### src/rtl/seg7_pkg.sv
// -----------------------------------------------------------------------------
// seg7_pkg
// Shared definitions for common-anode 7-segment readers.
//   - SEG_CA_0..SEG_CA_9 : active-low segment patterns, bit order {a,b,c,d,e,f,g}
//   - SEG_CA_BLANK       : all segments off
//   - DIG_TENS/DIG_ONES  : bit positions of the anode enables in dig_en_n
//   - frame_state_t      : frame assembly states of the scan reader
//   - bcd2_to_bin        : two BCD digits to a 7-bit binary value
// -----------------------------------------------------------------------------
package seg7_pkg;

    localparam logic [6:0] SEG_CA_0     = 7'h01;
    localparam logic [6:0] SEG_CA_1     = 7'h4F;
    localparam logic [6:0] SEG_CA_2     = 7'h12;
    localparam logic [6:0] SEG_CA_3     = 7'h06;
    localparam logic [6:0] SEG_CA_4     = 7'h4C;
    localparam logic [6:0] SEG_CA_5     = 7'h24;
    localparam logic [6:0] SEG_CA_6     = 7'h20;
    localparam logic [6:0] SEG_CA_7     = 7'h0F;
    localparam logic [6:0] SEG_CA_8     = 7'h00;
    localparam logic [6:0] SEG_CA_9     = 7'h04;
    localparam logic [6:0] SEG_CA_BLANK = 7'h7F;

    localparam int DIG_TENS = 1;
    localparam int DIG_ONES = 0;

    typedef enum logic [1:0] {
        F_EMPTY  = 2'd0,
        F_HAVE_T = 2'd1,
        F_HAVE_O = 2'd2
    } frame_state_t;

    // tens*10 + ones as tens*8 + tens*2 + ones; max 99 fits in 7 bits.
    function automatic logic [6:0] bcd2_to_bin(input logic [3:0] tens,
                                               input logic [3:0] ones);
        return {tens, 3'b000} + {2'b00, tens, 1'b0} + {3'b000, ones};
    endfunction

endpackage

### src/rtl/seg7_ca_decoder.sv
// -----------------------------------------------------------------------------
// seg7_ca_decoder
// Combinational decode of an active-low common-anode segment pattern to BCD.
//   i_seg     : segments {a,b,c,d,e,f,g}, active-low
//   o_digit   : decoded digit 0-9 (0 when illegal)
//   o_illegal : pattern is not one of the ten digit shapes (blank included)
// -----------------------------------------------------------------------------
module seg7_ca_decoder
    import seg7_pkg::*;
(
    input  logic [6:0] i_seg,
    output logic [3:0] o_digit,
    output logic       o_illegal
);

    always_comb begin
        o_digit   = 4'd0;
        o_illegal = 1'b0;
        case (i_seg)
            SEG_CA_0: o_digit = 4'd0;
            SEG_CA_1: o_digit = 4'd1;
            SEG_CA_2: o_digit = 4'd2;
            SEG_CA_3: o_digit = 4'd3;
            SEG_CA_4: o_digit = 4'd4;
            SEG_CA_5: o_digit = 4'd5;
            SEG_CA_6: o_digit = 4'd6;
            SEG_CA_7: o_digit = 4'd7;
            SEG_CA_8: o_digit = 4'd8;
            SEG_CA_9: o_digit = 4'd9;
            default:  o_illegal = 1'b1;
        endcase
    end

endmodule

### src/rtl/seg7_ca_scan_reader.sv
// -----------------------------------------------------------------------------
// seg7_ca_scan_reader
// Recovers a two-digit 0-99 value from a multiplexed common-anode display bus.
//
// state    | meaning
// ---------+---------------------------------------------------------------
// F_EMPTY  | no digit captured since the last frame (or error / reset)
// F_HAVE_T | tens digit captured and pending, waiting for the ones digit
// F_HAVE_O | ones digit captured and pending, waiting for the tens digit
//
// Ports
//   clk       : system clock
//   rst_n     : asynchronous active-low reset
//   seg_in    : {dp,a,b,c,d,e,f,g}, active-low, dp ignored
//   dig_en_n  : active-low anode enables, [1] tens, [0] ones
//   tens_out  : last accepted tens digit
//   ones_out  : last accepted ones digit
//   num_out   : tens_out*10 + ones_out
//   num_valid : one-cycle pulse when the outputs above update
//   seg_err   : one-cycle pulse when a qualified capture is not a legal digit
// -----------------------------------------------------------------------------
module seg7_ca_scan_reader
    import seg7_pkg::*;
#(
    parameter int STABLE_CYCLES = 4     // legal range 1-255
) (
    input  logic       clk,
    input  logic       rst_n,
    input  logic [7:0] seg_in,
    input  logic [1:0] dig_en_n,
    output logic [3:0] tens_out,
    output logic [3:0] ones_out,
    output logic [6:0] num_out,
    output logic       num_valid,
    output logic       seg_err
);

    localparam logic [7:0] STAB_FIRE = 8'(STABLE_CYCLES - 1);

    logic [9:0]   r_sync1;
    logic [9:0]   r_sync2;
    logic [8:0]   r_prev;
    logic [7:0]   r_stab;
    frame_state_t r_state;
    logic [3:0]   r_pend;
    logic [3:0]   r_tens;
    logic [3:0]   r_ones;
    logic [6:0]   r_num;
    logic         r_valid;
    logic         r_err;

    logic [8:0]   w_cur;
    logic         w_unused_dp;
    logic         w_same;
    logic         w_fire;
    logic         w_tens_sel;
    logic         w_ones_sel;
    logic         w_capture;
    logic [3:0]   w_digit;
    logic         w_illegal;

    // Reset to all-ones so the synchronizer looks like a blank bus.
    always_ff @(posedge clk or negedge rst_n) begin
        if (!rst_n) begin
            r_sync1 <= '1;
            r_sync2 <= '1;
        end else begin
            r_sync1 <= {dig_en_n, seg_in};
            r_sync2 <= r_sync1;
        end
    end

    // The decimal point never takes part in stability or decode.
    assign w_cur       = {r_sync2[9:8], r_sync2[6:0]};
    assign w_unused_dp = r_sync2[7];

    // Counter resets to saturated so nothing fires until the bus moves.
    always_ff @(posedge clk or negedge rst_n) begin
        if (!rst_n) begin
            r_prev <= '1;
            r_stab <= '1;
        end else begin
            r_prev <= w_cur;
            if (!w_same) begin
                r_stab <= 8'd0;
            end else if (r_stab != 8'hFF) begin
                r_stab <= r_stab + 8'd1;
            end
        end
    end

    assign w_same = (w_cur == r_prev);

    // Counter walks past STAB_FIRE once per dwell, so this fires only once.
    assign w_fire = w_same && (r_stab == STAB_FIRE);

    assign w_tens_sel = !w_cur[7 + DIG_TENS] &&  w_cur[7 + DIG_ONES];
    assign w_ones_sel = !w_cur[7 + DIG_ONES] &&  w_cur[7 + DIG_TENS];
    assign w_capture  = w_fire && (w_tens_sel || w_ones_sel);

    seg7_ca_decoder u_decoder (
        .i_seg     (w_cur[6:0]),
        .o_digit   (w_digit),
        .o_illegal (w_illegal)
    );

    // A single pending register suffices: the state says which digit it holds.
    always_ff @(posedge clk or negedge rst_n) begin
        if (!rst_n) begin
            r_state <= F_EMPTY;
            r_pend  <= 4'd0;
            r_tens  <= 4'd0;
            r_ones  <= 4'd0;
            r_num   <= 7'd0;
            r_valid <= 1'b0;
            r_err   <= 1'b0;
        end else begin
            r_valid <= 1'b0;
            r_err   <= 1'b0;
            if (w_capture) begin
                if (w_illegal) begin
                    r_err   <= 1'b1;
                    r_state <= F_EMPTY;
                end else begin
                    case (r_state)
                        F_EMPTY: begin
                            r_pend  <= w_digit;
                            r_state <= w_tens_sel ? F_HAVE_T : F_HAVE_O;
                        end
                        F_HAVE_T: begin
                            if (w_tens_sel) begin
                                r_pend <= w_digit;
                            end else begin
                                r_tens  <= r_pend;
                                r_ones  <= w_digit;
                                r_num   <= bcd2_to_bin(r_pend, w_digit);
                                r_valid <= 1'b1;
                                r_state <= F_EMPTY;
                            end
                        end
                        F_HAVE_O: begin
                            if (w_ones_sel) begin
                                r_pend <= w_digit;
                            end else begin
                                r_tens  <= w_digit;
                                r_ones  <= r_pend;
                                r_num   <= bcd2_to_bin(w_digit, r_pend);
                                r_valid <= 1'b1;
                                r_state <= F_EMPTY;
                            end
                        end
                        default: r_state <= F_EMPTY;
                    endcase
                end
            end
        end
    end

    assign tens_out  = r_tens;
    assign ones_out  = r_ones;
    assign num_out   = r_num;
    assign num_valid = r_valid;
    assign seg_err   = r_err;

endmodule

### config.mk
export PLATFORM = ihp-sg13g2
export DESIGN_NAME = seg7_ca_scan_reader
export DESIGN_NICKNAME = d
export VERILOG_FILES = /design/src/rtl/seg7_pkg.sv /design/src/rtl/seg7_ca_decoder.sv /design/src/rtl/seg7_ca_scan_reader.sv
export SDC_FILE = /design/constraint.sdc
export NUM_CORES = 1
export LEC_CHECK = 0
export BUFFER_PORTS_ARGS = -buffer_cell sg13g2_buf_2
export CAP_MARGIN = 30
export CELL_PAD_IN_SITES_DETAIL_PLACEMENT = 0
export CELL_PAD_IN_SITES_GLOBAL_PLACEMENT = 1
export CORE_ASPECT_RATIO = 1.75
export CORE_MARGIN = 22
export CORE_UTILIZATION = 51
export DETAILED_ROUTE_END_ITERATION = 6
export PLACE_DENSITY_LB_ADDON = 0.1
export SLEW_MARGIN = 20
export SYNTH_ARGS = -nofsm -noshare
export SYNTH_HDL_FRONTEND = slang
export SYNTH_SLANG_ARGS = --single-unit
export TNS_END_PERCENT = 30
### constraint.sdc
create_clock -name clk -period 3.2 [get_ports clk]
set_input_delay 0.48 -clock clk [delete_from_list [all_inputs] [get_ports clk]]
set_output_delay 0.48 -clock clk [all_outputs]
set_load 0.01 [all_outputs]
### ihp-sg13g2_excerpts/config.mk
# Excerpt of ihp-sg13g2/config.mk
# A value set with ?= is a default, which the design's own settings replace.
export DONT_USE_CELLS += \
sg13g2_lgcp_1 \
sg13g2_sighold \
sg13g2_slgcp_1 \
sg13g2_dfrbp_2
export IO_PLACER_V ?= Metal2
export IO_PLACER_H ?= Metal3
export CORE_MARGIN ?= 17.5
export PLACE_DENSITY ?= 0.65
export MIN_ROUTING_LAYER    ?= Metal2
export MAX_ROUTING_LAYER    ?= Metal5
### ihp-sg13g2_excerpts/tech.lef
# Excerpt of ihp-sg13g2/lef/sg13g2_tech.lef
LAYER Metal1
  TYPE ROUTING ;
  DIRECTION HORIZONTAL ;
  PITCH 0.42 ;
  WIDTH 0.16 ;
END Metal1
LAYER Metal2
  TYPE ROUTING ;
  DIRECTION VERTICAL ;
  PITCH 0.48 ;
  WIDTH 0.20 ;
END Metal2
LAYER Metal3
  TYPE ROUTING ;
  DIRECTION HORIZONTAL ;
  PITCH 0.42 ;
  WIDTH 0.20 ;
END Metal3
LAYER Metal4
  TYPE ROUTING ;
  DIRECTION VERTICAL ;
  PITCH 0.48 ;
  WIDTH 0.20 ;
END Metal4
LAYER Metal5
  TYPE ROUTING ;
  DIRECTION HORIZONTAL ;
  PITCH 0.42 ;
  WIDTH 0.20 ;
END Metal5
# Excerpt of ihp-sg13g2/lef/sg13g2_stdcell.lef
SITE CoreSite
  CLASS CORE ;
  SIZE 0.48 BY 3.78 ;
END CoreSite
### ihp-sg13g2_excerpts/setRC.tcl
# Excerpt of ihp-sg13g2/setRC.tcl
# kohm/um and pF/um, for estimates until the routed wires are extracted.
set_layer_rc -layer Metal2 -resistance 2.53519E-03 -capacitance 1.69121E-04
set_layer_rc -layer Metal3 -resistance 1.54329E-03 -capacitance 1.82832E-04
set_layer_rc -layer Metal4 -resistance 6.31424E-04 -capacitance 1.66454E-04
set_layer_rc -layer Metal5 -resistance 6.84051E-04 -capacitance 8.57431E-05
set_wire_rc -signal -resistance 2.07259E-03 -capacitance 1.73072E-04
set_wire_rc -clock -resistance 2.48603E-03 -capacitance 1.44812E-04
### ihp-sg13g2_excerpts/cells.lib
/* Excerpt of the cell library that the flow read, with its values unchanged. It holds, for a
   selection of cell families, the type with the most total area after synthesis of run 1. Some
   cells of the worst setup path after synthesis of run 1 are included. Delay tables are given for
   some arcs of that path. Where several tables fit an arc's edges, the slowest sets its delay;
   tables that set no delay on this path are left out. Other cells, attributes and tables are
   omitted. */
/* ihp-sg13g2/lib/sg13g2_stdcell_typ_1p20V_25C.lib */
library (sg13g2_stdcell_typ_1p20V_25C) {
  delay_model : table_lookup;
  capacitive_load_unit (1,pf);
  leakage_power_unit : "1pW";
  time_unit : "1ns";
  voltage_unit : "1V";
  input_threshold_pct_fall : 50;
  input_threshold_pct_rise : 50;
  nom_temperature : 25;
  nom_voltage : 1.2;
  output_threshold_pct_fall : 50;
  output_threshold_pct_rise : 50;
  slew_lower_threshold_pct_fall : 20;
  slew_lower_threshold_pct_rise : 20;
  slew_upper_threshold_pct_fall : 80;
  slew_upper_threshold_pct_rise : 80;
  operating_conditions (sg13g2_stdcell_typ_1p20V_25C) {
    process : 1;
    temperature : 25;
    voltage : 1.2;
  }
  lu_table_template (TIMING_DELAY_7x7ds1) {
    variable_1 : input_net_transition;
    variable_2 : total_output_net_capacitance;
  }
  cell (sg13g2_dfrbpq_1) {
    area : 48.9888;
    cell_leakage_power : 510.516;
    pin (Q) {
      direction : "output";
      function : "IQ";
      timing () {
        related_pin : "CLK";
        timing_sense : non_unate;
        timing_type : rising_edge;
        cell_rise (TIMING_DELAY_7x7ds1) {
          index_1 ("0.0186, 0.0966, 0.174, 0.3294, 0.6408, 1.263, 2.5074");
          index_2 ("0.001, 0.0234, 0.039, 0.0648, 0.108, 0.18, 0.3");
          values ( \
            "0.156312, 0.221556, 0.264872, 0.336742, 0.456284, 0.655461, 0.98727", \
            "0.193883, 0.259702, 0.303134, 0.374646, 0.494267, 0.693571, 1.02603", \
            "0.219552, 0.28525, 0.328671, 0.400172, 0.519756, 0.718981, 1.05283", \
            "0.258003, 0.323679, 0.367198, 0.438686, 0.558207, 0.75734, 1.0894", \
            "0.313349, 0.378983, 0.422406, 0.494019, 0.613563, 0.812697, 1.14462", \
            "0.389671, 0.455303, 0.498808, 0.570266, 0.689911, 0.889149, 1.22102", \
            "0.492522, 0.55849, 0.601935, 0.673454, 0.793027, 0.992345, 1.32417" \
          );
        }
      }
    }
    pin (CLK) {
      direction : "input";
      capacitance : 0.00276968;
    }
    pin (D) {
      direction : "input";
      capacitance : 0.00141962;
    }
    pin (RESET_B) {
      direction : "input";
      capacitance : 0.00508666;
    }
    ff (IQ,IQN) {
      clear : "RESET_B'";
      clocked_on : "CLK";
      next_state : "D";
    }
  }
  cell (sg13g2_mux2_1) {
    area : 18.144;
    cell_leakage_power : 246.339;
    pin (X) {
      direction : "output";
      function : "(!S*A0)+(S*A1)";
      timing () {
        related_pin : "S";
        timing_sense : negative_unate;
        timing_type : combinational;
        when : "(A0 * !A1)";
        cell_rise (TIMING_DELAY_7x7ds1) {
          index_1 ("0.0186, 0.0966, 0.174, 0.3294, 0.6408, 1.263, 2.5074");
          index_2 ("0.001, 0.0234, 0.039, 0.0648, 0.108, 0.18, 0.3");
          values ( \
            "0.115562, 0.184804, 0.228487, 0.300162, 0.420002, 0.619189, 0.950864", \
            "0.148863, 0.218209, 0.261906, 0.333675, 0.453421, 0.652689, 0.984593", \
            "0.169573, 0.238893, 0.282511, 0.354227, 0.473924, 0.673092, 1.00505", \
            "0.198968, 0.268352, 0.312032, 0.383808, 0.503451, 0.702602, 1.03451", \
            "0.239616, 0.309238, 0.352924, 0.424786, 0.544443, 0.743686, 1.07545", \
            "0.291374, 0.361519, 0.405289, 0.477068, 0.596893, 0.796155, 1.12786", \
            "0.354329, 0.426147, 0.46997, 0.541779, 0.661602, 0.861093, 1.19323" \
          );
        }
      }
    }
    pin (A0) {
      direction : "input";
      capacitance : 0.00278055;
    }
    pin (A1) {
      direction : "input";
      capacitance : 0.00288461;
    }
    pin (S) {
      direction : "input";
      capacitance : 0.00505031;
    }
  }
  cell (sg13g2_nor2_1) {
    area : 7.2576;
    cell_leakage_power : 82.9235;
    pin (Y) {
      direction : "output";
      function : "!(A+B)";
    }
    pin (A) {
      direction : "input";
      capacitance : 0.00304068;
    }
    pin (B) {
      direction : "input";
      capacitance : 0.00291906;
    }
  }
  cell (sg13g2_nor4_2) {
    area : 21.7728;
    pin (Y) {
      direction : "output";
      function : "!(A+B+C+D)";
      timing () {
        related_pin : "D";
        timing_sense : negative_unate;
        timing_type : combinational;
        cell_rise (TIMING_DELAY_7x7ds1) {
          index_1 ("0.0186, 0.0966, 0.174, 0.3294, 0.6408, 1.263, 2.5074");
          index_2 ("0.001, 0.0468, 0.078, 0.1296, 0.216, 0.36, 0.6");
          values ( \
            "0.0622659, 0.339914, 0.524625, 0.829638, 1.33947, 2.18925, 3.60652", \
            "0.0865372, 0.365531, 0.550956, 0.856861, 1.36738, 2.21835, 3.6346", \
            "0.10441, 0.392836, 0.578081, 0.88404, 1.39485, 2.24543, 3.66182", \
            "0.129409, 0.45039, 0.636735, 0.941819, 1.453, 2.30386, 3.72115", \
            "0.166101, 0.55329, 0.753328, 1.06395, 1.57442, 2.42375, 3.84058", \
            "0.220015, 0.705173, 0.942359, 1.28658, 1.81679, 2.66525, 4.07752", \
            "0.301002, 0.919793, 1.21571, 1.63282, 2.23821, 3.14494, 4.57077" \
          );
        }
      }
    }
    pin (A) {
      direction : "input";
      capacitance : 0.00575888;
    }
    pin (B) {
      direction : "input";
      capacitance : 0.00571716;
    }
    pin (C) {
      direction : "input";
      capacitance : 0.00567206;
    }
    pin (D) {
      direction : "input";
      capacitance : 0.00553397;
    }
  }
  cell (sg13g2_o21ai_1) {
    area : 9.072;
    cell_leakage_power : 126.64;
    pin (Y) {
      direction : "output";
      function : "!((A1+A2)*B1)";
    }
    pin (A1) {
      direction : "input";
      capacitance : 0.00337155;
    }
    pin (A2) {
      direction : "input";
      capacitance : 0.0033406;
    }
    pin (B1) {
      direction : "input";
      capacitance : 0.00320963;
    }
  }
  cell (sg13g2_xnor2_1) {
    area : 14.5152;
    cell_leakage_power : 194.767;
    pin (Y) {
      direction : "output";
      function : "!(A^B)";
    }
    pin (A) {
      direction : "input";
      capacitance : 0.00562179;
    }
    pin (B) {
      direction : "input";
      capacitance : 0.00508831;
    }
  }
}
Word-level counts from Yosys, hierarchy flattened
Cells that the tools add are included.

word-level totals
  register bits after elaboration = 60
  input bits = 12
  output and inout bits = 17
  word-level logic and storage cells = 79

operators by class
  add/subtract/negate cells = 5
  eq/ne operators = 21
  mux-type cells = 27
  reductions and logical operators = 15

operators by type and width
  kind                   number
  $pmux W4 S9            1
  $mux W4                6
  $mux W8                2
  $pmux W4 S2            2
  $add A7 B4 Y7          2
  $add A7 B5 Y7          2
  $eq A7 B3 Y1 const B   2
  $eq A7 B6 Y1 const B   2
  $eq A7 B7 Y1 const B   2
  $mux W7                2
  $pmux W7 S2            1
  $pmux W4 S3            1
  $reduce_and A5 Y1      2
  $reduce_or A10 Y1      1
  $eq A9 B9 Y1           1
  $add A8 B1 Y8 const B  1
  $eq A8 B2 Y1 const B   1
  $mux W2                4
  $ne A2 B2 Y1 const B   4
  $ne A8 B8 Y1 const B   1
  $eq A7 B1 Y1 const B   1
  $eq A7 B4 Y1 const B   1
  $eq A7 B5 Y1 const B   1
  $logic_not A7 Y1       1
  other kinds (14)       24

Longest topological paths before layout
Gate-level depths: netlist of run 1.

  word-level depth = 6
  gate-level depth with buffers = 10
  mapped depth without buffers = 8

By module
Synthesis of run 1 repeated with hierarchy kept, for this count alone.

unflattened totals
  cells, all modules = 333
  area, all modules = 5,430.5 um2

by module, submodules not included
  module               instances  cells each  area each (um2)  sequential area each (um2)
  seg7_ca_scan_reader  1          299         5,105.7          2,792.4
  seg7_ca_decoder      1          34          324.8            0.0

Worst setup path before layout of run 1
No wires, ideal clock.

  path type = flip-flop to flip-flop
  start point = reg r_sync2[5]
  end point = reg r_pend[3]
  setup time = 0.119 ns
  arrival time = 1.351 ns
  required time = 3.081 ns
  setup slack = 1.730 ns
  cell stages (with the launch flop) = 10
  path buffers = 2
  clock period less this slack = 1.470 ns
  path through = dfrbpq_1 -> buf_8 -> xnor2_1 -> nand4_1 -> nor4_2 -> nand2_2 -> nand2b_2 -> or2_1 -> buf_4 -> mux2_1

on the way
  longest elaborated chain between the ends = 4
  elaborated cells on any way between the ends = 19
  classes of those cells = eq/ne: 10; mux: 4; reduce/logical: 5

RTL lines
  what                                                       line                                              source
  start, declared                                            seg7_ca_scan_reader.sv:41                         logic [9:0] r_sync2;
  start signal, assigned                                     seg7_ca_scan_reader.sv:69                         r_sync2 <= r_sync1;
  $eq A7 B3 Y1, or another cell as far along                 seg7_ca_decoder.sv:19                             case (i_seg)
  $pmux W4 S9 / $logic_and A1 B1 Y1 (equally long branches)  seg7_ca_decoder.sv:19, seg7_ca_scan_reader.sv:95
  $mux W4, or another cell as far along                      seg7_ca_scan_reader.sv:142                        if (w_ones_sel) begin
  $pmux W4 S3 / $reduce_and A5 Y1 (equally long branches)    -
  end signal, assigned                                       seg7_ca_scan_reader.sv:127                        r_pend <= w_digit;
  end signal, assigned                                       seg7_ca_scan_reader.sv:132                        r_pend <= w_digit;
  end signal, assigned                                       seg7_ca_scan_reader.sv:143                        r_pend <= w_digit;
  end, declared                                              seg7_ca_scan_reader.sv:45                         logic [3:0] r_pend;

Parallel ways exist; a longest one is shown, timed or not. The select of a mux whose other input is x is not followed.
A chain may end at the register's enable or synchronous reset.

Final worst setup path of run 1
  start point = reg r_sync2[3]
  end point = reg r_num[1] (netlist: num_out[1])

on the way
  longest elaborated chain between the ends = 6
  elaborated cells on any way between the ends = 22
  classes of those cells = add/sub: 3; eq/ne: 10; mux: 4; reduce/logical: 5

RTL lines
  what                                        line                        source
  $eq A7 B3 Y1, or another cell as far along  seg7_ca_decoder.sv:19
  $pmux W4 S9                                 seg7_ca_decoder.sv:19
  $add A7 B5 Y7                               seg7_pkg.sv:36              return {tens, 3'b000} + {2'b00, tens, 1'b0} + {3'b000, ones};
  $add A7 B4 Y7                               seg7_pkg.sv:36
  $mux W7                                     seg7_ca_scan_reader.sv:142
  $pmux W7 S2                                 seg7_ca_scan_reader.sv:125  case (r_state)
  end signal, assigned                        seg7_ca_scan_reader.sv:136  r_num <= bcd2_to_bin(r_pend, w_digit);
  end signal, assigned                        seg7_ca_scan_reader.sv:147  r_num <= bcd2_to_bin(w_digit, r_pend);
  end, declared                               seg7_ca_scan_reader.sv:48   logic [6:0] r_num;

Parallel ways exist; a longest one is shown, timed or not. The select of a mux whose other input is x is not followed.

The excerpt's cells in the synthesized netlist of run 1
instances and area
  cell              number  area of all instances (um2)
  dfrbpq_1          57      2,792.4
  xnor2_1           19      275.8
  o21ai_1           28      254.0
  mux2_1            10      181.4
  nor2_1            22      159.7
  nor4_2            1       21.8
  other types (26)  173     1,676.2
  total             310     5,361.3

Slew, load and delay along the worst setup path after synthesis of run 1
No wires, ideal clock.

launch
  path type = flip-flop to flip-flop
  launch clock arrival = 0.0000 ns

arc by arc
  cell      pins    edges       slew at the input (ns)  fanout  load (pF)  arc delay (ns)
  dfrbpq_1  CLK->Q  rise->rise  0.0000                  2       0.0101     0.1739
  buf_8     A->X    rise->rise  0.0522                  9       0.0296     0.0834
  xnor2_1   B->Y    rise->rise  0.0296                  1       0.0031     0.0790
  nand4_1   C->Y    rise->fall  0.0580                  1       0.0054     0.1271
  nor4_2    D->Y    fall->rise  0.1022                  10      0.0337     0.2874
  nand2_2   A->Y    rise->fall  0.3393                  6       0.0168     0.1420
  nand2b_2  A_N->Y  fall->fall  0.1113                  3       0.0078     0.1428
  or2_1     B->X    fall->fall  0.0582                  1       0.0036     0.1097
  buf_4     A->X    fall->fall  0.0303                  6       0.0223     0.0828
  mux2_1    S->X    fall->rise  0.0322                  1       0.0014     0.1226

end of the path
  arrival time = 1.3507 ns
  required time = 3.0806 ns
  setup slack = 1.7299 ns

==> metrics.md, run 1 <==
| Metric | Value |
|---|---|
| Setup WS post-layout | 1070 ps |
| Post-CTS Hold Buffers | 0 |
| Num CTS Buffers | 17 |
| CP endpoint kind | flop |
| Sequential area share after synthesis | 0.521 |
| Nets@finish | 377 |
| Max-fanout violation count | 1 |
| Post-synth cell types | 32 |
| HPWL Detailed | 7.12 mm |
| Dpl cell area | 0.00557 mm² |
| Maxcap violations | 0 |
| Grt total ovfl | 0 |
| Overall Global Routing Usage | 0.0616 |
| Synth top area share | 0.521 |
| Leak pwr | 299 nW |
| CP max stage delay | 450 ps |
| Share of layout cells above drive strength 1 | 0.132 |
| Critical path class | flop to flop |
| H-tree levels | 4 |
| Worst Path Arrival | 2330 ps |
| Syn_nets | 322 |
| Post-synthesis mux area share | 0.0338 |
| Worst hold path type | flop to flop |
| Vias in the first global route | 2153 |
| PwrDens | 265 mW/mm² |
| Worst skew pair latency | 330 ps |
| Synth Cell Area | 0.00536 mm² |
| Compound-gate portion of the synthesized area | 0.107 |
| Worst setup SP type | flop |
| Synthesized instance count | 310 |
| Synth area leader | dfrbpq_1 |
| Core ar. | 0.0102 mm² |
| Slowest CP cell | nand4_1 |
| Setup bufs post-CTS | 0 |
| Avg Inst Size Synth | 17.3 µm² |
| Main synth FF type | dfrbpq_1 |
| Least-Margin Pin Slew | 432 ps |
| Antenna Cells | 0 |
| Sequence of cells on the critical path | nand3_1, nor3_1, a221oi_1, o21ai_1, nand4_1, buf_1, buf_1, o21ai_1 |
| Final WL | 8.97 mm |
| Fillers | 540 |
| Post-route ant nets | 0 |
| #FFs+latches synth | 57 |
| Worst-case clock buffer depth | 2 |
| Final worst-path cycle share | 0.664 |
| Unrepaired setup endpoints after global routing | no |
| Root Driver | buf_4 |
| YS warnings | 1 |
| Simple-gate share of the synthesized area | 0.208 |
| Ranking of synthesized cells by area | dfrbpq_1, xnor2_1, o21ai_1, mux2_1, nor2_1 |
| Setup WS pre-CTS | 1060 ps |
| IR drop worst, VDD | 6.78 mV |
| Endpoints failing setup | 0 |
| Synth top cells by count | dfrbpq_1, o21ai_1, nor2_1, nand2_1, xnor2_1 |
| # Taps | 0 |
| Design Area, Final | 0.00600 mm² |
| Largest net degree at the start of global routing | 17 |
| Largest family of logic cells by synthesized area | simple AND/OR/NAND/NOR gates |
| Top-count cell post-synth | dfrbpq_1 |
| TNS Setup | 0 ps |
| Die Y | 180 µm |
| Router iterations before antenna repair | 4 |
| Clk slew on worst S/H paths | 30 ps |
| Placer Congestion | 0.480 |
| Initial antenna violation count | 0 |
| Fin. Hold Viols | 0 |
| Pins over their slew limit | 0 |
| Die X | 122 µm |
| Area of the multi-input gates | 0.00225 mm² |
| Failing checks | fanout limit |
| Crit path required time | 3400 ps |
| Slew headroom | 0.828 |
| Outcome | complete, but fails checks |
| CTS sink count | 57 |
| Post-CTS resize count | 0 |
| Row count | 35 |
| Sequential cell area | 0.00279 mm² |
| Final Skew | 4.80 ps |
| R2r setup slk | 1070 ps |
| Via count | 2253 |
| DRC viols | 0 |
| Fmax | 470 MHz |
| Layout area overhead | 11.9% |
| Detailed Route Iter0 Violations | 109 |
| Number of I/O port buffers | 27 |
| Top Ports | 29 |
| Global-route wire length before repair | 14.0 mm |
| Vias/cell | 6.09 |
| Worst-path fanout max | 8 |
| Tmin final | 2130 ps |
| Initial Util | 0.524 |
| XOR/XNOR Fraction of Synth Area | 0.0704 |
| DIE AREA | 0.0218 mm² |
| TritonCTS clock tree | built |
| Drt wl/cell | 24.2 µm |
cells in the final DEF (no fill, tap or decap), types with 13 or more instances in the layout:
master / n
dfrbpq_1: 57
o21ai_1: 28
buf_2: 27
buf_1: 26
inv_1: 25
nor2_1: 22
nand2_1: 21
xnor2_1: 19
buf_8: 16
nand3_1: 15
a21oi_1: 15
nor3_1: 13
final cells by class:
cell class                      instances  area share
Timing Repair Buffer                   53      0.0722
Inverter                               18      0.0163
Clock buffer                           17      0.0653
Clock inverter                          7     0.00635
Sequential cell                        57       0.465
Multi-Input combinational cell        218       0.375
sequential cells by signal, summed over array words and instances, names as in the netlist:
name       count
seg_err        1
r_sync1        9
ones_out       4
num_valid      1
r_prev         9
r_pend         4
r_sync2        9
tens_out       4
num_out        6
r_stab         8
r_state        2
cell families (layout without fill, tap and decap cells):
kind of cell | Yosys count | count (layout)
simple gates | 124 | 124
flops | 57 | 57
xor+xnor | 26 | 26
buf+inv | 35 | 95
compound gates | 58 | 58
mux | 10 | 10
power breakdown:
part	switching [W]	internal, W
clock network	0.000204	0.000382
logic	0.0000284	0.0000174
registers	0.00000619	0.000954
total	0.000239	0.00135
per-stage QoR:
stage          total power [W]  utilization  hold WS (ps)  instances
4_1_cts                0.00161        0.587           188        370
2_1_floorplan         0.000996            -           184        310
3_3_place_gp           0.00101        0.545           184        346
6_report               0.00159        0.587           192        370
5_1_grt                0.00164        0.587           195        370
3_5_place_dp           0.00101        0.545           184        346
critical path: cells and delay by family (launching register included):
| kind | cells | cell delay [ps] |
|---|---|---|
| compound gates | 3 | 380 |
| buf+inv | 2 | 410 |
| flops | 1 | 260 |
| simple gates | 3 | 960 |
metal layers:
metal | wire [µm] | share of wire | GRT usage | up-vias
Metal3 | 3150 | 0.35 | 0.0755 | 54
Metal1 | - | - | - | 1218
Metal4 | 464 | 0.052 | 0.00178 | 0
Metal5 | 0 | 0 | 0 | -
Metal2 | 5350 | 0.60 | 0.183 | 981
final timing paths:
path / start / end / depth (start not counted)
min in group asynchronous: rst_n / r_pend[3]$_DFFE_PN0P_ / 1
min: r_sync1[2]$_DFF_PN1_ / r_sync2[2]$_DFF_PN1_ / 0
max: r_sync2[3]$_DFF_PN1_ / num_out[1]$_DFFE_PN0P_ / 8
min reg2reg: r_sync1[2]$_DFF_PN1_ / r_sync2[2]$_DFF_PN1_ / 0
max reg2reg: r_sync2[3]$_DFF_PN1_ / num_out[1]$_DFFE_PN0P_ / 8
max in group asynchronous: rst_n / r_sync2[3]$_DFF_PN1_ / 4
Note: power is estimated with default switching activity, not from simulation.
==> run 2, diff against run 1 <==
ABC_AREA = 1   (was unset)
CORE_UTILIZATION = 42   (was 51)
clock period = 1.7 ns   (was 3.2 ns; I/O delays follow)
==> metrics.md, run 2 <==
| Metric | Value |
|---|---|
| Max-fanout violation count | 1 (unchanged) |
| Maxcap violations | 0 (unchanged) |
| Final worst-path cycle share | 0.906 (was 0.664) |
| Outcome | complete, but fails checks (unchanged) |
| Failing checks | fanout limit (unchanged) |
| Post-synth cell types | 26 (was 32) |
| Avg Inst Size Synth | 14.9 µm² (was 17.3 µm²) |
| Via count | 2371 (was 2253) |
| WL Metal4 | 110 µm (was 464 µm) |
| Drt wl/cell | 20.5 µm (was 24.2 µm) |
| Vias in the first global route | 2352 (was 2153) |
| Root Driver | buf_8 (was buf_4) |
| Detailed Route Iter0 Violations | 77 (was 109) |
| Vias/cell | 5.38 (was 6.09) |
| Clk slew on worst S/H paths | 30 ps (about the same) |
| Router iterations before antenna repair | 4 (unchanged) |
| Fmax | 649 MHz (was 470 MHz) |
| Worst hold path type | input pin to flop (was flop to flop) |
| Slew headroom | 0.911 (was 0.828) |
| Post-route ant nets | 0 (unchanged) |
| Worst-case clock buffer depth | 2 (unchanged) |
| Ranking of synthesized cells by area | dfrbpq_1, nand2_1, nor2_1, inv_1, o21ai_1 (was dfrbpq_1, xnor2_1, o21ai_1, mux2_1, nor2_1) |
| Grt total ovfl | 0 (unchanged) |
| #FFs+latches synth | 57 (unchanged) |
| Tmin final | 1540 ps (was 2130 ps) |
| Largest net degree at the start of global routing | 17 (unchanged) |
| Routed length on Metal3 | 3.16 mm (was 3.15 mm) |
| Synthesized instance count | 348 (was 310) |
| Syn_nets | 360 (was 322) |
| Critical path class | flop to flop (unchanged) |
| Num CTS Buffers | 17 (unchanged) |
| DRC viols | 0 (unchanged) |
| Row count | 38 (was 35) |
| Fillers | 709 (was 540) |
| Synth top cells by count | nand2_1, dfrbpq_1, inv_1, nor2_1, o21ai_1 (was dfrbpq_1, o21ai_1, nor2_1, nand2_1, xnor2_1) |
| Share of layout cells above drive strength 1 | 0.154 (was 0.132) |
| Endpoints failing setup | 0 (unchanged) |
| YS warnings | 1 (unchanged) |
| HPWL Detailed | 7.01 mm (was 7.12 mm) |
| Die X | 128 µm (was 122 µm) |
| PwrDens | 581 mW/mm² (was 265 mW/mm²) |
| Antenna Cells | 0 (unchanged) |
| Nets@finish | 448 (was 377) |
| Layout area overhead | 26.9% (was 11.9%) |
| Most frequent cells in the layout | inv_1, nand2_1, dfrbpq_1, buf_1, nor2_1 (was dfrbpq_1, o21ai_1, buf_2, buf_1, inv_1) |
| Die Y | 191 µm (was 180 µm) |
| Sequential area share after synthesis | 0.539 (was 0.521) |
| Synth Cell Area | 0.00519 mm² (was 0.00536 mm²) |
| Leak pwr | 374 nW (was 299 nW) |
| Worst skew pair latency | 290 ps (was 330 ps) |
| Worst Path Arrival | 1710 ps (was 2330 ps) |
| Least-Margin Pin Slew | 223 ps (was 432 ps) |
| Pins over their slew limit | 0 (unchanged) |
| Largest regs | r_prev (9), r_sync1 (9), r_sync2 (9) (unchanged) |
| Final WL | 9.02 mm (was 8.97 mm) |
| Main synth FF type | dfrbpq_1 (unchanged) |
| Initial antenna violation count | 0 (unchanged) |
| CP endpoint kind | flop (unchanged) |
| Initial Util | 0.432 (was 0.524) |
| Global-route wire length before repair | 14.6 mm (was 14.0 mm) |
| CTS sink count | 57 (unchanged) |
| # Taps | 0 (unchanged) |
| H-tree levels | 4 (unchanged) |
| Top-count cell post-synth | nand2_1 (was dfrbpq_1) |
| Placer Congestion | 0.490 (was 0.480) |
| Final Skew | 3.69 ps (was 4.80 ps) |
| Crit path required time | 1870 ps (was 3400 ps) |
| TritonCTS clock tree | built (unchanged) |
| Top Ports | 29 (unchanged) |
| DIE AREA | 0.0244 mm² (was 0.0218 mm²) |
| Worst setup SP type | flop (unchanged) |
| Tot Pwr | 0.00382 W (was 0.00159 W) |
| Number of I/O port buffers | 27 (unchanged) |
| Post-CTS Hold Buffers | 0 (unchanged) |
| Metal2 WL | 5.75 mm (was 5.35 mm) |
| Setup WS post-layout | 160 ps (was 1070 ps) |
| Fin. Hold Viols | 0 (unchanged) |
| Worst-path fanout max | 7 (was 8) |
| Synth top area share | 0.539 (was 0.521) |
| IR drop worst, VDD | 4.14 mV (was 6.78 mV) |
| Unrepaired setup endpoints after global routing | yes (was no) |
| Overall Global Routing Usage | 0.0558 (was 0.0616) |
| Design Area, Final | 0.00658 mm² (was 0.00600 mm²) |
| Synth area leader | dfrbpq_1 (unchanged) |
| Dpl cell area | 0.00570 mm² (was 0.00557 mm²) |
| Core ar. | 0.0120 mm² (was 0.0102 mm²) |
| Setup WS pre-CTS | 50.8 ps (was 1060 ps) |
[run 2: repair_timing]
item | 4_1_cts | 5_1_grt
hold endpoints to repair | 0 | 0
gates resized for setup | 0 | 13
setup buffers | 0 | 6
endpoints found under the setup margin | 0 | 15
[run 2: worst paths after layout]
kind	start	endpoint	slack [ps]	depth (start not counted)
worst max-delay path	r_sync2[0]$_DFF_PN1_	num_out[6]$_DFFE_PN0P_	160	15
worst min-delay path	seg_in[2]	r_sync1[2]$_DFF_PN1_	70	2
worst max register to register	r_sync2[0]$_DFF_PN1_	num_out[6]$_DFFE_PN0P_	160	15
worst min register to register	r_sync1[2]$_DFF_PN1_	r_sync2[2]$_DFF_PN1_	190	0
max in group asynchronous	rst_n	num_out[2]$_DFFE_PN0P_	1010	3
min in group asynchronous	rst_n	r_stab[6]$_DFFE_PN1P_	200	1
[run 2: per-layer routing]
layer,GRT usage,up-vias,part of all wire
Metal1,-,1332,-
Metal2,0.160,1015,0.64
Metal3,0.0731,24,0.35
Metal4,0,0,0.012
Metal5,0,-,0
[run 2: power breakdown]
group	switching, W	internal, W
Sequential	0.0000128	0.00180
Combinational	0.0000489	0.0000319
Clock	0.000515	0.00142
[run 2: layout make-up]
cell class	count	area, µm²	area share
Sequential cell	57	2790	0.424
Multi-Input combinational cell	232	2100	0.319
Inverter	52	287	0.0436
Timing Repair Buffer	76	617	0.0937
Clock inverter	7	38.1	0.00579
Clock buffer	17	749	0.114
[run 2: metrics by stage]
step           TNS [ps]  utilization  cells  hold slack [ps]
2_1_floorplan         0            -    348              184
3_3_place_gp          0        0.475    411              185
3_5_place_dp          0        0.475    411              184
4_1_cts               0        0.541    435             58.3
5_1_grt           -52.2        0.549    441             52.6
6_report              0        0.549    441             73.1
[run 2: critical path: stages, from the launching register on]
cell,delay (ps)
dfrbpq_1,250
nand2_2,110
nor2_1,90
nand2_1,60
nand2_1,80
nor2_2,80
nor2_1,120
nand4_1,150
nand2_1,80
nand2_2,70
nand2_2,50
nand2_2,60
nand2b_2,30
nor2b_2,100
nor2_1,40
nor2b_1,40
[run 2: kinds of logic after synthesis]
| group | synth area share |
|---|---|
| buf+inv | 0.0672 |
| xor+xnor | 0.0448 |
| simple gates | 0.254 |
| compound gates | 0.0958 |
| flops | 0.539 |
==> run 3, diff against run 2 <==
clock period = 1.4 ns   (was 1.7 ns; I/O delays follow)
==> metrics.md, run 3 (synthesis gave the netlist of run 2 again) <==
| Metric | Value |
|---|---|
| PwrDens | 657 mW/mm² (was 581 mW/mm²) |
| Most common cell after layout, fill and taps aside | buf_1 |
| Placer Congestion | 0.494 (was 0.490) |
| Layout area overhead | 40.0% (was 26.9%) |
| Worst skew pair latency | 290 ps (about the same) |
| Gate power share | 0.028 (was 0.021) |
| TritonCTS clock tree | built (unchanged) |
| Initial antenna violation count | 0 (unchanged) |
| Slowest CP cell | dfrbpq_2 (was dfrbpq_1) |
| Clk slew on worst S/H paths | 30 ps (about the same) |
| Clk pwr share | 0.510 (was 0.505) |
| CTS sink count | 57 (unchanged) |
| Num CTS Buffers | 17 (unchanged) |
| Grt total ovfl | 0 (unchanged) |
| Critical path depth in cells | 14 (was 15) |
| Worst Path Arrival | 1650 ps (was 1710 ps) |
| Fin. Hold Viols | 0 (unchanged) |
| Top Ports | 29 (unchanged) |
| Fmax | 678 MHz (was 649 MHz) |
| Antenna Cells | 0 (unchanged) |
| Overall Global Routing Usage | 0.0595 (was 0.0558) |
| Switching share of total power | 0.156 (was 0.151) |
| WP buf/inv | 2 (was 0) |
| Tmin final | 1470 ps (was 1540 ps) |
| Setup WS pre-CTS | -126 ps (was 50.8 ps) |
| Unrepaired setup endpoints after global routing | yes (unchanged) |
| Worst setup SP type | flop (unchanged) |
| Pins over their slew limit | 0 (unchanged) |
| TNS Setup | -204 ps (was 0 ps) |
| Root Driver | buf_8 (unchanged) |
| Core Util, Final | 0.605 (was 0.549) |
| Die Y | 191 µm (unchanged) |
| Slew headroom | 0.912 (was 0.911) |
| # Taps | 0 (unchanged) |
| Max-fanout violation count | 1 (unchanged) |
| Final WL | 9.78 mm (was 9.02 mm) |
| Worst-case clock buffer depth | 2 (unchanged) |
| Detailed Route Iter0 Violations | 111 (was 77) |
| IR drop worst, VDD | 7.85 mV (was 4.14 mV) |
| Post-CTS Hold Buffers | 0 (unchanged) |
| Seq pwr share | 0.462 (was 0.474) |
| CP endpoint kind | flop (unchanged) |
| Fillers | 671 (was 709) |
| CP max stage delay | 200 ps (was 250 ps) |
| Number of I/O port buffers | 27 (unchanged) |
| Vias in the first global route | 2549 (was 2352) |
| Setup WS post-layout | -75.0 ps (was 160 ps) |
| Sequence of cells on the critical path | nand3_1, inv_2, nand3b_1, buf_4, xnor2_1, nand4_1, nand2_2, nand2_2, nand2_2, nand2_2, nand2b_2, nor2b_2, nor2_2, nor2b_1 (was nand2_2, nor2_1, nand2_1, nand2_1, nor2_2, nor2_1, nand4_1, nand2_1, nand2_2, nand2_2, nand2_2, nand2b_2, nor2b_2, nor2_1, nor2b_1) |
| Drt wl/cell | 19.7 µm (was 20.5 µm) |
| Least-Margin Pin Slew | 220 ps (was 223 ps) |
| Nets@finish | 497 (was 448) |
| Leak pwr | 341 nW (was 374 nW) |
| Global-route wire length before repair | 15.7 mm (was 14.6 mm) |
| Vias/cell | 5.15 (was 5.38) |
| H-tree levels | 4 (unchanged) |
| Routed length on Metal3 | 3.25 mm (was 3.16 mm) |
| Dpl cells | 454 (was 411) |
| Row count | 38 (unchanged) |
| Worst-path fanout max | 4 (was 7) |
| WL Metal4 | 144 µm (was 110 µm) |
| Largest net degree at the start of global routing | 17 (unchanged) |
| Die X | 128 µm (unchanged) |
| Post-route ant nets | 0 (unchanged) |
| Pint | 0.00402 W (was 0.00325 W) |
| Metal2 WL | 6.39 mm (was 5.75 mm) |
| Share of layout cells above drive strength 1 | 0.268 (was 0.154) |
| Endpoints failing setup | 4 (was 0) |
| Final worst-path cycle share | 1.05 (was 0.906) |
| DIE AREA | 0.0244 mm² (unchanged) |
| Hold depth | 2 (unchanged) |
| Largest regs | r_prev (9), r_sync1 (9), r_sync2 (9) (unchanged) |
| CP top delay family | simple AND/OR/NAND/NOR gates (unchanged) |
| Initial Util | 0.432 (unchanged) |
| Most frequent cells in the layout | buf_1, inv_1, dfrbpq_1, buf_2, nand2_1 (was inv_1, nand2_1, dfrbpq_1, buf_1, nor2_1) |
| Psw | 0.000742 W (was 0.000577 W) |
| Worst hold path type | input pin to flop (unchanged) |
| Final Skew | 11.2 ps (was 3.69 ps) |
| Via count | 2562 (was 2371) |
| CP most frequent cell | nand2_2 (unchanged) |
| Worst-case reg-to-reg path depth | 14 (was 15) |
| Tot Pwr | 0.00477 W (was 0.00382 W) |
| Core ar. | 0.0120 mm² (unchanged) |
| Critical path class | flop to flop (unchanged) |
| Maxcap violations | 0 (unchanged) |
| Failing checks | fanout limit, setup timing (was fanout limit) |
| Crit path required time | 1580 ps (was 1870 ps) |
| Layout Cells excl Fill | 497 (was 441) |
| Outcome | complete, but fails checks (unchanged) |
| HPWL Detailed | 7.21 mm (was 7.01 mm) |
| DRC viols | 0 (unchanged) |
| Router iterations before antenna repair | 4 (unchanged) |
## run 3: changes by cell type in the layout (fill, tap and decap cells not counted), moves of 10 or more
cell,previous run,this run
nor2_2,5,15
nand2_2,9,21
buf_1,46,78
nor2_1,43,33
buf_2,28,46
nand2_1,57,45
## run 3: final timing paths
check	from	to	slack (ps)
worst max-delay path	r_sync2[6]$_DFF_PN1_	num_out[6]$_DFFE_PN0P_	-70
worst min-delay path	seg_in[0]	r_sync1[0]$_DFF_PN1_	20
worst max register to register	r_sync2[6]$_DFF_PN1_	num_out[6]$_DFFE_PN0P_	-70
worst min register to register	r_sync1[6]$_DFF_PN1_	r_sync2[6]$_DFF_PN1_	190
max in group asynchronous	rst_n	r_sync2[2]$_DFF_PN1_	850
min in group asynchronous	rst_n	r_state[0]$_DFFE_PN0P_	160
## run 3: layout make-up
class                      instances  area, µm²  area share
sequential                        57       2810       0.386
inverter                          52        296      0.0407
clock buffer                      24        800       0.110
multi-input combinational        232       2230       0.308
clock inverter                     7       38.1     0.00525
timing repair buffer             125       1090       0.149
## run 3: stage by stage
stage / hold WS (ps) / area [µm²]
floorplan: 184 / 5190
global placement: 184 / 6060
detailed placement: 185 / 6060
CTS: 8.73 / 7030
global route: 4.68 / 7260
finish: 22.2 / 7260
## run 3: timing repair
action | 4_1_cts | 5_1_grt
pin swaps | 9 | 28
hold endpoints to repair | 0 | 0
setup buffers | 6 | 8
setup endpoints to repair | 19 | 25
resized for setup | 22 | 40
## run 3: power groups by stage
stage	Sequential (W)	Combinational, W	Clock [W]
floorplan	0.00221	0.0000429	0
finish	0.00220	0.000132	0.00243
CTS	0.00220	0.000120	0.00247
global route	0.00220	0.000147	0.00255
detailed placement	0.00221	0.000113	0
global placement	0.00221	0.000111	0
## run 3: routing by layer
metal   GRT usage  vias to the layer above  share of wire
Metal4          0                        0          0.015
Metal3     0.0718                       28           0.33
Metal2      0.179                     1092           0.65
Metal5          0                        -              0
Metal1          -                     1442              -
